[src/rtl/span_raster_if.sv]
`default_nettype none
// ============================================================================
// Module   : span_raster_if
// Brief    : Span command handshake plus rasterizer-to-writer FIFO write port.
// Revision : 1.0
// ============================================================================
interface span_raster_if #(
  parameter int RAST_FBW_FIFO_LEN = 96,
  parameter int LINE_LEN          = 9,
  parameter int COL_LEN           = 10
);
  logic                         cmd_valid;
  logic                         cmd_ready;
  logic [0:LINE_LEN-1]          cmd_line;
  logic [0:COL_LEN-1]           cmd_x0;
  logic [0:COL_LEN-1]           cmd_x1;
  logic [0:31]                  cmd_color;
  logic                         fifo_full;
  logic                         fifo_wr_en;
  logic [0:RAST_FBW_FIFO_LEN-1] fifo_din;

  // master: command source and FIFO side; slave: the rasterizer
  modport master (
    output cmd_valid, cmd_line, cmd_x0, cmd_x1, cmd_color, fifo_full,
    input  cmd_ready, fifo_wr_en, fifo_din
  );

  modport slave (
    input  cmd_valid, cmd_line, cmd_x0, cmd_x1, cmd_color, fifo_full,
    output cmd_ready, fifo_wr_en, fifo_din
  );
endinterface
`default_nettype wire

[src/rtl/span_raster.sv]
`default_nettype none
// ============================================================================
// Module   : span_raster
// Brief    : Clips horizontal span commands and expands them into per-pixel FIFO words.
// Revision : 1.0
// ============================================================================
module span_raster #(
  parameter int RAST_FBW_FIFO_LEN = 96,
  parameter int LINE_LEN          = 9,
  parameter int COL_LEN           = 10,
  parameter int SCREEN_W          = 640,
  parameter int SCREEN_H          = 480
) (
  input  wire logic    PLB_clk,
  input  wire logic    reset_n,
  span_raster_if.slave bus,
  output logic         busy,
  output logic [0:31]  pix_count,
  output logic [0:15]  drop_count
);

  localparam logic [COL_LEN-1:0] c_x_max    = COL_LEN'(SCREEN_W - 1);
  localparam logic [LINE_LEN:0]  c_line_lim = (LINE_LEN + 1)'(SCREEN_H);

  typedef enum logic [1:0] {
    S_IDLE = 2'd0,
    S_CLIP = 2'd1,
    S_EMIT = 2'd2
  } state_t;

  state_t              r_state;
  logic [LINE_LEN-1:0] r_line;
  logic [COL_LEN-1:0]  r_x0;
  logic [COL_LEN-1:0]  r_x1;
  logic [COL_LEN-1:0]  r_col;
  logic [31:0]         r_color;
  logic [31:0]         r_pix_count;
  logic [15:0]         r_drop_count;

  logic [COL_LEN-1:0]  w_x_end;
  logic                w_drop;
  logic                w_write;

  assign w_x_end = (r_x1 > c_x_max) ? c_x_max : r_x1;
  // Reversed spans fall out naturally here: x0 > x1 implies x0 > x_end.
  assign w_drop  = ({1'b0, r_line} >= c_line_lim) || (r_x0 > w_x_end);
  assign w_write = (r_state == S_EMIT) && !bus.fifo_full;

  always_ff @(posedge PLB_clk or negedge reset_n) begin
    if (!reset_n) begin
      r_state      <= S_IDLE;
      r_line       <= '0;
      r_x0         <= '0;
      r_x1         <= '0;
      r_col        <= '0;
      r_color      <= '0;
      r_pix_count  <= '0;
      r_drop_count <= '0;
    end else begin
      case (r_state)
        S_IDLE: begin
          if (bus.cmd_valid) begin
            r_line  <= bus.cmd_line;
            r_x0    <= bus.cmd_x0;
            r_x1    <= bus.cmd_x1;
            r_color <= bus.cmd_color;
            r_state <= S_CLIP;
          end
        end
        S_CLIP: begin
          if (w_drop) begin
            if (r_drop_count != 16'hFFFF) begin
              r_drop_count <= r_drop_count + 16'd1;
            end
            r_state <= S_IDLE;
          end else begin
            r_col   <= r_x0;
            r_state <= S_EMIT;
          end
        end
        S_EMIT: begin
          // A stalled cycle holds col so the same pixel is offered again.
          if (w_write) begin
            r_pix_count <= r_pix_count + 32'd1;
            if (r_col == w_x_end) begin
              r_state <= S_IDLE;
            end else begin
              r_col <= r_col + COL_LEN'(1);
            end
          end
        end
        default: r_state <= S_IDLE;
      endcase
    end
  end

  assign bus.cmd_ready  = reset_n && (r_state == S_IDLE);
  assign bus.fifo_wr_en = w_write;
  assign bus.fifo_din   = RAST_FBW_FIFO_LEN'({16'(r_line), 16'(r_col), r_color, 32'h0});
  assign busy           = (r_state != S_IDLE);
  assign pix_count      = r_pix_count;
  assign drop_count     = r_drop_count;

endmodule
`default_nettype wire

[src/flat_wrapper.sv]
// flat-port wrapper written by rule: the top's interface ports become plain ports
module span_raster_flat 
#(
  parameter int RAST_FBW_FIFO_LEN = 96,
  parameter int LINE_LEN          = 9,
  parameter int COL_LEN           = 10,
  parameter int SCREEN_W          = 640,
  parameter int SCREEN_H          = 480
)
  (PLB_clk, reset_n, busy, pix_count, drop_count, bus_cmd_valid, bus_cmd_line, bus_cmd_x0, bus_cmd_x1, bus_cmd_color, bus_fifo_full, bus_cmd_ready, bus_fifo_wr_en, bus_fifo_din);
  span_raster_if #(.RAST_FBW_FIFO_LEN(RAST_FBW_FIFO_LEN), .LINE_LEN(LINE_LEN), .COL_LEN(COL_LEN)) bus_i ();
  input  wire logic PLB_clk;
  input  wire logic reset_n;
  output logic busy;
  output logic [0:31] pix_count;
  output logic [0:15] drop_count;
  input wire logic [$bits(bus_i.cmd_valid)-1:0] bus_cmd_valid;
  input wire logic [$bits(bus_i.cmd_line)-1:0] bus_cmd_line;
  input wire logic [$bits(bus_i.cmd_x0)-1:0] bus_cmd_x0;
  input wire logic [$bits(bus_i.cmd_x1)-1:0] bus_cmd_x1;
  input wire logic [$bits(bus_i.cmd_color)-1:0] bus_cmd_color;
  input wire logic [$bits(bus_i.fifo_full)-1:0] bus_fifo_full;
  output wire logic [$bits(bus_i.cmd_ready)-1:0] bus_cmd_ready;
  output wire logic [$bits(bus_i.fifo_wr_en)-1:0] bus_fifo_wr_en;
  output wire logic [$bits(bus_i.fifo_din)-1:0] bus_fifo_din;
  assign bus_i.cmd_valid = bus_cmd_valid;
  assign bus_i.cmd_line = bus_cmd_line;
  assign bus_i.cmd_x0 = bus_cmd_x0;
  assign bus_i.cmd_x1 = bus_cmd_x1;
  assign bus_i.cmd_color = bus_cmd_color;
  assign bus_i.fifo_full = bus_fifo_full;
  assign bus_cmd_ready = bus_i.cmd_ready;
  assign bus_fifo_wr_en = bus_i.fifo_wr_en;
  assign bus_fifo_din = bus_i.fifo_din;
  span_raster #(.RAST_FBW_FIFO_LEN(RAST_FBW_FIFO_LEN), .LINE_LEN(LINE_LEN), .COL_LEN(COL_LEN), .SCREEN_W(SCREEN_W), .SCREEN_H(SCREEN_H)) u_core (.PLB_clk(PLB_clk), .reset_n(reset_n), .bus(bus_i), .busy(busy), .pix_count(pix_count), .drop_count(drop_count));
endmodule
[config.mk]
export PLATFORM = asap7
export DESIGN_NAME = span_raster_flat
export DESIGN_NICKNAME = d
export VERILOG_FILES = /design/src/rtl/span_raster_if.sv /design/src/rtl/span_raster.sv /design/src/flat_wrapper.sv
export SDC_FILE = /design/constraint.sdc
export NUM_CORES = 1
export LEC_CHECK = 0
export BUFFER_PORTS_ARGS = -buffer_cell BUFx4_ASAP7_75t_R
export CORE_MARGIN = 0.75
export CORE_UTILIZATION = 45
export CORNER = TC
export DETAILED_ROUTE_END_ITERATION = 10
export GPL_TIMING_DRIVEN = 0
export HOLD_SLACK_MARGIN = 8.0
export PLACE_DENSITY = 0.71
export REMOVE_ABC_BUFFERS = 1
export SLEW_MARGIN = 20
export SYNTH_ARGS = -nofsm -noshare
export SYNTH_HDL_FRONTEND = slang
export SYNTH_SLANG_ARGS = --single-unit
export TNS_END_PERCENT = 5
[constraint.sdc]
# times in ps, capacitances in fF
create_clock -name PLB_clk -period 566 [get_ports PLB_clk]
set_input_delay 113.2 -clock PLB_clk [delete_from_list [all_inputs] [get_ports PLB_clk]]
set_output_delay 113.2 -clock PLB_clk [all_outputs]
set_load 2 [all_outputs]
[asap7_excerpts/config.mk]
# From asap7/config.mk (excerpt)
# The design's config.mk overrides what is set with ?=.
export DONT_USE_CELLS          = *x1p*_ASAP7* *xp*_ASAP7*
export DONT_USE_CELLS          += SDF* ICG*
export MIN_ROUTING_LAYER       ?= M2
export MIN_CLK_ROUTING_LAYER   ?= M4
export MAX_ROUTING_LAYER       ?= M7
[asap7_excerpts/tech.lef]
# From asap7/lef/asap7_tech_1x_201209.lef (excerpt)
LAYER M2
  TYPE ROUTING ;
  DIRECTION HORIZONTAL ;
  WIDTH 0.018 ;
  PITCH 0.045 0.036 ;
END M2
LAYER M3
  TYPE ROUTING ;
  DIRECTION VERTICAL ;
  PITCH 0.036 ;
  WIDTH 0.018 ;
END M3
LAYER M4
  TYPE ROUTING ;
  DIRECTION HORIZONTAL ;
  PITCH 0.048 ;
  WIDTH 0.024 ;
END M4
LAYER M5
  TYPE ROUTING ;
  DIRECTION VERTICAL ;
  PITCH 0.048 ;
  WIDTH 0.024 ;
END M5
LAYER M6
  TYPE ROUTING ;
  DIRECTION HORIZONTAL ;
  PITCH 0.064 ;
  WIDTH 0.032 ;
END M6
LAYER M7
  TYPE ROUTING ;
  DIRECTION VERTICAL ;
  PITCH 0.064 ;
  WIDTH 0.032 ;
  TYPE ROUTING ;
  DIRECTION VERTICAL ;
END M7
# From asap7/lef/asap7sc7p5t_28_R_1x_220121a.lef (excerpt)
SITE asap7sc7p5t
  CLASS CORE ;
  SIZE 0.054 BY 0.270 ;
END asap7sc7p5t
[asap7_excerpts/setRC.tcl]
# From asap7/setRC.tcl (excerpt)
# kohm/um and fF/um, for estimates until the routed wires are extracted.
set_layer_rc -layer M2 -resistance 4.62311E-02 -capacitance 1.84542E-01
set_layer_rc -layer M3 -resistance 3.63251E-02 -capacitance 1.53955E-01
set_layer_rc -layer M4 -resistance 2.03083E-02 -capacitance 1.89434E-01
set_layer_rc -layer M5 -resistance 1.93005E-02 -capacitance 1.71593E-01
set_layer_rc -layer M6 -resistance 1.18619E-02 -capacitance 1.76146E-01
set_layer_rc -layer M7 -resistance 1.25311E-02 -capacitance 1.47030E-01
set_wire_rc -signal -resistance 3.23151E-02 -capacitance 1.73323E-01
set_wire_rc -clock -resistance 5.13971E-02 -capacitance 1.44549E-01
[asap7_excerpts/cells.lib]
/* Excerpt of the cell library that the flow read, with its values unchanged. It holds, for a
   selection of cell families, the type with the most instances after synthesis. It also covers part
   of the worst setup path after layout. Some of that path's arcs have their delay table, with only
   the index points near the path's slews and loads. Of an arc's conditions, only those that set its
   delay on the path are kept. The other tables are samples, cut to their first index points. Units
   and nominal conditions, the same in each file, are given once. Everything else is left out. */
/* asap7/lib/NLDM/asap7sc7p5t_AO_RVT_TT_nldm_211120.lib.gz */
library (asap7sc7p5t_AO_RVT_TT_nldm_211120) {
  delay_model : table_lookup;
  capacitive_load_unit (1,ff);
  leakage_power_unit : "1pW";
  time_unit : "1ps";
  voltage_unit : "1V";
  nom_temperature : 25;
  nom_voltage : 0.7;
  operating_conditions (PVT_0P7V_25C) {
    process : 1;
    temperature : 25;
    voltage : 0.7;
  }
  cell (AO21x1_ASAP7_75t_R) {
    area : 0.08748;
    leakage_power () {
      value : 121.333;
    }
    pin (Y) {
      direction : output;
      function : "(A1 * A2) + (B)";
    }
    pin (A1) {
      direction : input;
      capacitance : 0.556025;
      rise_capacitance : 0.556025;
      fall_capacitance : 0.547479;
    }
    pin (A2) {
      direction : input;
      capacitance : 0.57002;
      rise_capacitance : 0.57002;
      fall_capacitance : 0.56961;
    }
    pin (B) {
      direction : input;
      capacitance : 0.570737;
      rise_capacitance : 0.56451;
      fall_capacitance : 0.570737;
    }
  }
}
/* asap7/lib/NLDM/asap7sc7p5t_INVBUF_RVT_TT_nldm_220122.lib.gz */
library (asap7sc7p5t_INVBUF_RVT_TT_nldm_211120) {
  cell (BUFx2_ASAP7_75t_R) {
    area : 0.0729;
    leakage_power () {
      value : 136.426;
    }
    pin (Y) {
      direction : output;
      function : "A";
    }
    pin (A) {
      direction : input;
      capacitance : 0.534279;
      rise_capacitance : 0.534279;
      fall_capacitance : 0.53423;
    }
  }
  cell (INVx1_ASAP7_75t_R) {
    area : 0.04374;
    leakage_power () {
      value : 51.1588;
    }
    pin (Y) {
      direction : output;
      function : "!A";
    }
    pin (A) {
      direction : input;
      capacitance : 0.619928;
      rise_capacitance : 0.619928;
      fall_capacitance : 0.619647;
    }
  }
}
/* asap7/lib/NLDM/asap7sc7p5t_SEQ_RVT_TT_nldm_220123.lib */
library (asap7sc7p5t_SEQ_RVT_TT_nldm_220123) {
  lu_table_template (delay_template_7x7) {
    variable_1 : input_net_transition;
    variable_2 : total_output_net_capacitance;
  }
  power_lut_template (passive_power_template_7x1) {
    variable_1 : input_transition_time;
  }
  cell (DFFASRHQNx1_ASAP7_75t_R) {
    area : 0.37908;
    leakage_power () {
      value : 288.555;
    }
    pin (QN) {
      direction : output;
      function : "IQN";
      timing () {
        related_pin : "CLK";
        timing_sense : non_unate;
        timing_type : rising_edge;
        cell_fall (delay_template_7x7) {
          index_1 ("10, 20");
          index_2 ("1.44, 2.88");
          values ( \
            "59.8579, 68.9454", \
            "63.2169, 72.3062" \
          );
        }
      }
    }
    pin (CLK) {
      direction : input;
      capacitance : 0.462899;
      rise_capacitance : 0.462899;
      fall_capacitance : 0.461096;
      internal_power () {
        when : "(!D * !RESETN * !SETN * !QN)";
        rise_power (passive_power_template_7x1) {
          index_1 ("5, 10");
          values ( \
            "0.267014, 0.264108" \
          );
        }
      }
    }
    pin (D) {
      direction : input;
      capacitance : 0.561679;
      rise_capacitance : 0.561679;
      fall_capacitance : 0.558755;
    }
    pin (RESETN) {
      direction : input;
      capacitance : 0.73979;
      rise_capacitance : 0.73979;
      fall_capacitance : 0.737324;
    }
    pin (SETN) {
      direction : input;
      capacitance : 1.07945;
      rise_capacitance : 1.07724;
      fall_capacitance : 1.07945;
    }
    ff (IQN,IQNN) {
      clear : "!SETN";
      clocked_on : "CLK";
      next_state : "!D";
      preset : "!RESETN";
    }
  }
}
/* asap7/lib/NLDM/asap7sc7p5t_SIMPLE_RVT_TT_nldm_211120.lib.gz */
library (asap7sc7p5t_SIMPLE_RVT_TT_nldm_211120) {
  lu_table_template (delay_template_7x7_x1) {
    variable_1 : input_net_transition;
    variable_2 : total_output_net_capacitance;
  }
  cell (NOR2x1_ASAP7_75t_R) {
    area : 0.08748;
    leakage_power () {
      value : 82.0628;
    }
    pin (Y) {
      direction : output;
      function : "(!A * !B)";
    }
    pin (A) {
      direction : input;
      capacitance : 1.00136;
      rise_capacitance : 0.963743;
      fall_capacitance : 1.00136;
    }
    pin (B) {
      direction : input;
      capacitance : 1.01718;
      rise_capacitance : 1.01718;
      fall_capacitance : 1.01471;
    }
  }
  cell (OR3x1_ASAP7_75t_R) {
    area : 0.08748;
    pin (Y) {
      direction : output;
      function : "(A) + (B) + (C)";
      timing () {
        related_pin : "C";
        timing_sense : positive_unate;
        timing_type : combinational;
        cell_fall (delay_template_7x7_x1) {
          index_1 ("20, 40");
          index_2 ("0.72, 1.44, 2.88, 5.76");
          values ( \
            "31.1625, 34.7543, 40.6799, 50.9759", \
            "34.8504, 38.4776, 44.4442, 54.7112" \
          );
        }
      }
    }
    pin (A) {
      direction : input;
      capacitance : 0.591509;
      rise_capacitance : 0.591509;
      fall_capacitance : 0.589412;
    }
    pin (B) {
      direction : input;
      capacitance : 0.553062;
      rise_capacitance : 0.541743;
      fall_capacitance : 0.553062;
    }
    pin (C) {
      direction : input;
      capacitance : 0.553348;
      rise_capacitance : 0.540973;
      fall_capacitance : 0.553348;
    }
  }
  cell (OR5x1_ASAP7_75t_R) {
    area : 0.11664;
    pin (Y) {
      direction : output;
      function : "(A) + (B) + (C) + (D) + (E)";
      timing () {
        related_pin : "D";
        timing_sense : positive_unate;
        timing_type : combinational;
        cell_fall (delay_template_7x7_x1) {
          index_1 ("40, 80");
          index_2 ("0.72, 1.44, 2.88, 5.76");
          values ( \
            "51.3961, 55.9351, 63.1926, 75.0521", \
            "56.8545, 61.5112, 68.937, 80.9289" \
          );
        }
      }
    }
    pin (A) {
      direction : input;
      capacitance : 0.516661;
      rise_capacitance : 0.516661;
      fall_capacitance : 0.515297;
    }
    pin (B) {
      direction : input;
      capacitance : 0.469667;
      rise_capacitance : 0.458156;
      fall_capacitance : 0.469667;
    }
    pin (C) {
      direction : input;
      capacitance : 0.468006;
      rise_capacitance : 0.456165;
      fall_capacitance : 0.468006;
    }
    pin (D) {
      direction : input;
      capacitance : 0.468636;
      rise_capacitance : 0.457041;
      fall_capacitance : 0.468636;
    }
    pin (E) {
      direction : input;
      capacitance : 0.505944;
      rise_capacitance : 0.493509;
      fall_capacitance : 0.505944;
    }
  }
  cell (XNOR2x1_ASAP7_75t_R) {
    area : 0.17496;
    pin (Y) {
      direction : output;
      function : "(A * B) + (!A * !B)";
      timing () {
        related_pin : "B";
        timing_sense : negative_unate;
        timing_type : combinational;
        when : "!A";
        cell_rise (delay_template_7x7_x1) {
          index_1 ("20, 40, 80");
          index_2 ("0.72, 1.44, 2.88");
          values ( \
            "13.9732, 17.0987, 22.7931", \
            "17.5456, 21.2578, 27.8276", \
            "22.6463, 27.2954, 35.4204" \
          );
        }
      }
    }
    pin (A) {
      direction : input;
      capacitance : 1.51956;
      rise_capacitance : 1.48636;
      fall_capacitance : 1.51956;
    }
    pin (B) {
      direction : input;
      capacitance : 1.51635;
      rise_capacitance : 1.50544;
      fall_capacitance : 1.51635;
    }
  }
}
* Use of the excerpt's cells after synthesis
Instances and area:
- DFFASRHQNx1 | count 121, area of all instances 45.869 um^2
- INVx1 | count 119, area of all instances 5.205 um^2
- AO21x1 | count 83, area of all instances 7.261 um^2
- NOR2x1 | count 72, area of all instances 6.299 um^2
- BUFx2 | count 71, area of all instances 5.176 um^2
- OR3x1 | count 32, area of all instances 2.799 um^2
- OR5x1 | count 10, area of all instances 1.166 um^2
- XNOR2x1 | count 1, area of all instances 0.175 um^2
- types not in the excerpt (23) | count 169, area of all instances 20.033 um^2
- all cells | count 678, area of all instances 93.983 um^2

* Slew, load and delay along the final worst setup path
Loads are pin plus wire capacitance. Wire resistance can move a delay away from a plain table lookup.
Start of the path: kind register to register, launch clock arrival 81.6 ps
Arcs:
- DFFASRHQNx1 | pins CLK to QN, edges rise to fall, wire delay to the input 0.0 ps, input transition 14.6 ps, fanout 4, load 2.82 fF, cell delay 70.0 ps, arrival at the output 151.6 ps
- OR3x1 | pins A to Y, edges fall to fall, wire delay to the input 0.2 ps, input transition 38.1 ps, fanout 2, load 1.41 fF, cell delay 38.0 ps, arrival at the output 189.8 ps
- OR5x2 | pins E to Y, edges fall to fall, wire delay to the input 0.2 ps, input transition 17.2 ps, fanout 7, load 6.47 fF, cell delay 72.2 ps, arrival at the output 262.2 ps
- OR4x1 | pins C to Y, edges fall to fall, wire delay to the input 2.3 ps, input transition 41.4 ps, fanout 2, load 1.57 fF, cell delay 47.7 ps, arrival at the output 312.3 ps
- OR5x1 | pins E to Y, edges fall to fall, wire delay to the input 0.2 ps, input transition 20.8 ps, fanout 4, load 2.74 fF, cell delay 59.5 ps, arrival at the output 371.9 ps
- OR5x1 | pins E to Y, edges fall to fall, wire delay to the input 0.3 ps, input transition 31.4 ps, fanout 1, load 0.67 fF, cell delay 49.9 ps, arrival at the output 422.1 ps
- OR5x1 | pins E to Y, edges fall to fall, wire delay to the input 0.1 ps, input transition 15.6 ps, fanout 7, load 5.67 fF, cell delay 70.4 ps, arrival at the output 492.5 ps
- OR5x1 | pins D to Y, edges fall to fall, wire delay to the input 1.1 ps, input transition 52.1 ps, fanout 3, load 2.86 fF, cell delay 64.6 ps, arrival at the output 558.2 ps
- OR3x1 | pins C to Y, edges fall to fall, wire delay to the input 0.4 ps, input transition 32.4 ps, fanout 2, load 2.05 fF, cell delay 39.6 ps, arrival at the output 598.2 ps
- XNOR2x1 | pins B to Y, edges fall to rise, wire delay to the input 0.1 ps, input transition 21.7 ps, fanout 1, load 0.63 fF, cell delay 13.9 ps, arrival at the output 612.1 ps
End of the path: arrival 612.2 ps, data required time 627.7 ps, slack 15.5 ps

==> run_results.csv <==
group,metric,value,unit
finish,drive_gt1_share,31.1,%
timing,slew_violations,0,
logic_synthesis,synthCells,678,
setup_path,slowest_stage,"OR5x2",
setup_path,critPathRequiredTime,628,ps
global_routing,grt_pass1_wl,2.93,mm
finish,layout_common_cells,"166 x BUFx4, 121 x DFFASRHQNx1, 121 x TIEHIx1",
setup_path,max_stage_delay,72,ps
clock_tree,cts_tree,"done",
timing,worst_slack,15.5,ps
logic_synthesis,synth_area_leader_cell,"DFFASRHQNx1",
floorplan,die_area,254,um^2
clock_tree,numCtsBuffers,17,
timing,setup_viol,0,
finish,layout_commonest_cell,"BUFx4",
placement,port_buffers,166,
power_and_ir_drop,p_leak,87.2,nW
timing,setup_tns,0,ps
floorplan,io_pins,212,
clock_tree,cts_sinks,121,
setup_path,worstPathArrival,612,ps
route,wl_m4,226,um
route,wl_m3,818,um
floorplan,coreArea,206,um^2
setup_path,cp_cell_sequence,"OR3x1, OR5x2, OR4x1, OR5x1, OR5x1, OR5x1, OR5x1, OR3x1, XNOR2x1",
placement,placed_area,118,um^2
finish,diodes,0,
route,first_pass_iters,4,
clock_tree,cts_setup_buffers,0,
timing,rsz0062_at_grt,"false",
finish,fillCellCount,1108,
timing,relSlewSlack,62.1,%
power_and_ir_drop,power_density,10800,mW/mm^2
logic_synthesis,synthTopCellsByArea,"DFFASRHQNx1 49%, AO21x1 7.7%, XNOR2x2 7.2%, NOR2x1 6.7%, INVx1 5.5%",
setup_path,worst-path-stages,9,
timing,fmax,1820,MHz
placement,post-place-ws,-20.9,ps
floorplan,dieWidth,16.0,um
clock_tree,root_buffer,"BUFx4",
placement,gp_congestion,0.541,
clock_tree,clk_latency,83,ps
timing,worstMarginPinSlew,121,ps
global_routing,grt_pass1_vias,6326,
placement,dpl.cell_count,1054,
setup_path,worst-path-buf-inv,0,
route,dr_total_vias,6539,
timing,hold_violations,0,
route,wl_per_cell,1.67,um
setup_path,path_common_cell,"OR5x1",
finish,areaGrowthSynthToFinish,32.4,%
finish,fin_area,124,um^2
logic_synthesis,ys_seq_elements,121,
outcome,status,"complete, no violations",
min_path,holdCritPathClass,"primary input to async pin",
floorplan,die_h,16.0,um
logic_synthesis,syn_area,94.0,um^2
setup_path,cp-start-kind,"register",
setup_path,crit_type,"register to register",
clock_tree,hold_buffers,0,
route,vias_per_cell,6.03,
logic_synthesis,synth_cell_types,31,
clock_tree,cts_resized,0,
logic_synthesis,synth-seq-area-share,48.8,%
placement,hpwl,1.44,mm
global_routing,grtUsageTotal,8.99,%
logic_synthesis,synth_top_area_share,48.8,%
finish,nNetsFinal,1032,
clock_tree,clk_path_buf_depth,2,
finish,fin_cells,1085,
clock_tree,clk_pin_slew,15,ps
floorplan,start_util,45.6,%
logic_synthesis,yosys_warnings,1,
finish,postLayoutCoreUtil,60.3,%
clock_tree,htreeDepth,4,
power_and_ir_drop,ir_drop,3400,uV
setup_path,cp_max_fo,7,
global_routing,grt-ovfl-total,0,
timing,period_needed,550,ps
route,drtIter0Drc,133,
route,antenna_left,0,
setup_path,ff2ff_path_depth,9,
setup_path,end_kind,"register",
timing,fin_skew,5.60,ps
route,wirelength,1.81,mm
logic_synthesis,synth_area_per_cell,0.139,um^2
floorplan,fp-row-count,53,
route,wl_m2,638,um
flow_run,cap_violations,0,
setup_path,critPathTopFamily,"simple AND/OR/NAND/NOR gates",
global_routing,grt_max_degree,43,
timing,finalCritPeriodShare,97.3,%
route,drc,0,
-- power breakdown --
part           internal (mW)  switching [mW]  total [mW]
clock network          0.144           0.122       0.266
registers              0.356           0.102       0.458
logic                  0.336           0.280       0.616
total                  0.836           0.504        1.34
-- Yosys cell counts --
library cell,n
DFFASRHQNx1,121
INVx1,119
AO21x1,83
NOR2x1,72
BUFx2,71
XNOR2x2,42
OR3x1,32
OA21x2,21
OAI21x1,19
AND2x2,14
OR4x1,14
AND3x1,10
OR5x1,10
NAND2x1,9
AND4x1,8
OR2x2,6
OA211x2,5
AO32x1,3
BUFx3,3
AND5x1,2
AO221x1,2
NAND3x1,2
OA22x2,2
AO211x2,1
AO22x1,1
AO31x2,1
AOI21x1,1
AOI22x1,1
TIEHIx1,1
TIELOx1,1
XNOR2x1,1
-- final timing paths --
path	from	end	slack, ps
setup reg to reg	u_core.pix_count[31]$_DFFE_PN0P_	u_core.pix_count[0]$_DFFE_PN0P_	16
min in group PLB_clk	bus_cmd_line[3]	u_core.r_line[3]$_DFFE_PN0P_	56
hold / removal	reset_n	u_core.r_x0[7]$_DFFE_PN0P_	32
hold reg to reg	u_core.drop_count[0]$_DFFE_PN0P_	u_core.drop_count[0]$_DFFE_PN0P_	61
setup / recovery	u_core.pix_count[31]$_DFFE_PN0P_	u_core.pix_count[0]$_DFFE_PN0P_	16
max in group asynchronous	reset_n	u_core.r_color[15]$_DFFE_PN0P_	416
-- layer usage --
| metal | share of wire (%) | vias up | global-route usage [%] |
|---|---|---|---|
| M7 | 0 | - | 0 |
| M6 | 0 | 0 | 0 |
| M5 | 7.1 | 0 | 4.17 |
| M4 | 12 | 123 | 5.40 |
| M3 | 45 | 424 | 16.8 |
| M2 | 35 | 3447 | 18.3 |
| M1 | - | 2545 | - |
-- flip-flops by register name, summed over array words and instances, names as in the netlist --
signal	flops
u_core.pix_count	32
u_core.r_color	32
u_core.drop_count	16
u_core.r_col	10
u_core.r_x0	10
u_core.r_x1	10
u_core.r_line	9
u_core.r_state	2
-- area by class of cell --
cell class / instances / area, um^2 / area share (%)
Sequential cell: 121 / 45.9 / 36.9
Multi-Input combinational cell: 362 / 37.4 / 30.1
Timing Repair Buffer: 180 / 19.6 / 15.8
Tie cell: 166 / 7.26 / 5.84
Inverter: 119 / 5.21 / 4.18
Clock buffer: 18 / 3.57 / 2.87
Tap cell: 106 / 3.09 / 2.48
Clock inverter: 13 / 2.36 / 1.90
-- kinds of logic (layout without fill, tap and decap cells) --
| kind of cell | count (synthesis) | after routing | synth area share [%] |
|---|---|---|---|
| and+or+nand+nor | 179 | 179 | 17.5 |
| buffers and inverters | 193 | 330 | 11.3 |
| AOI/OAI and AO/OA | 140 | 140 | 14.9 |
| other | 2 | 166 | 0.0931 |
| DFF | 121 | 121 | 48.8 |
| xor gates and xnor gates | 43 | 43 | 7.35 |
-- stage by stage --
stage / power (mW) / hold WS (ps)
final: 1.34 / 31.7
after global routing: 1.39 / 28.5
after CTS: 1.35 / 31.0
after detailed placement: 1.08 / 59.2
after global placement: 1.08 / 58.9
after floorplan: 0.887 / 56.5
Power figures use the tool's default switching activity.
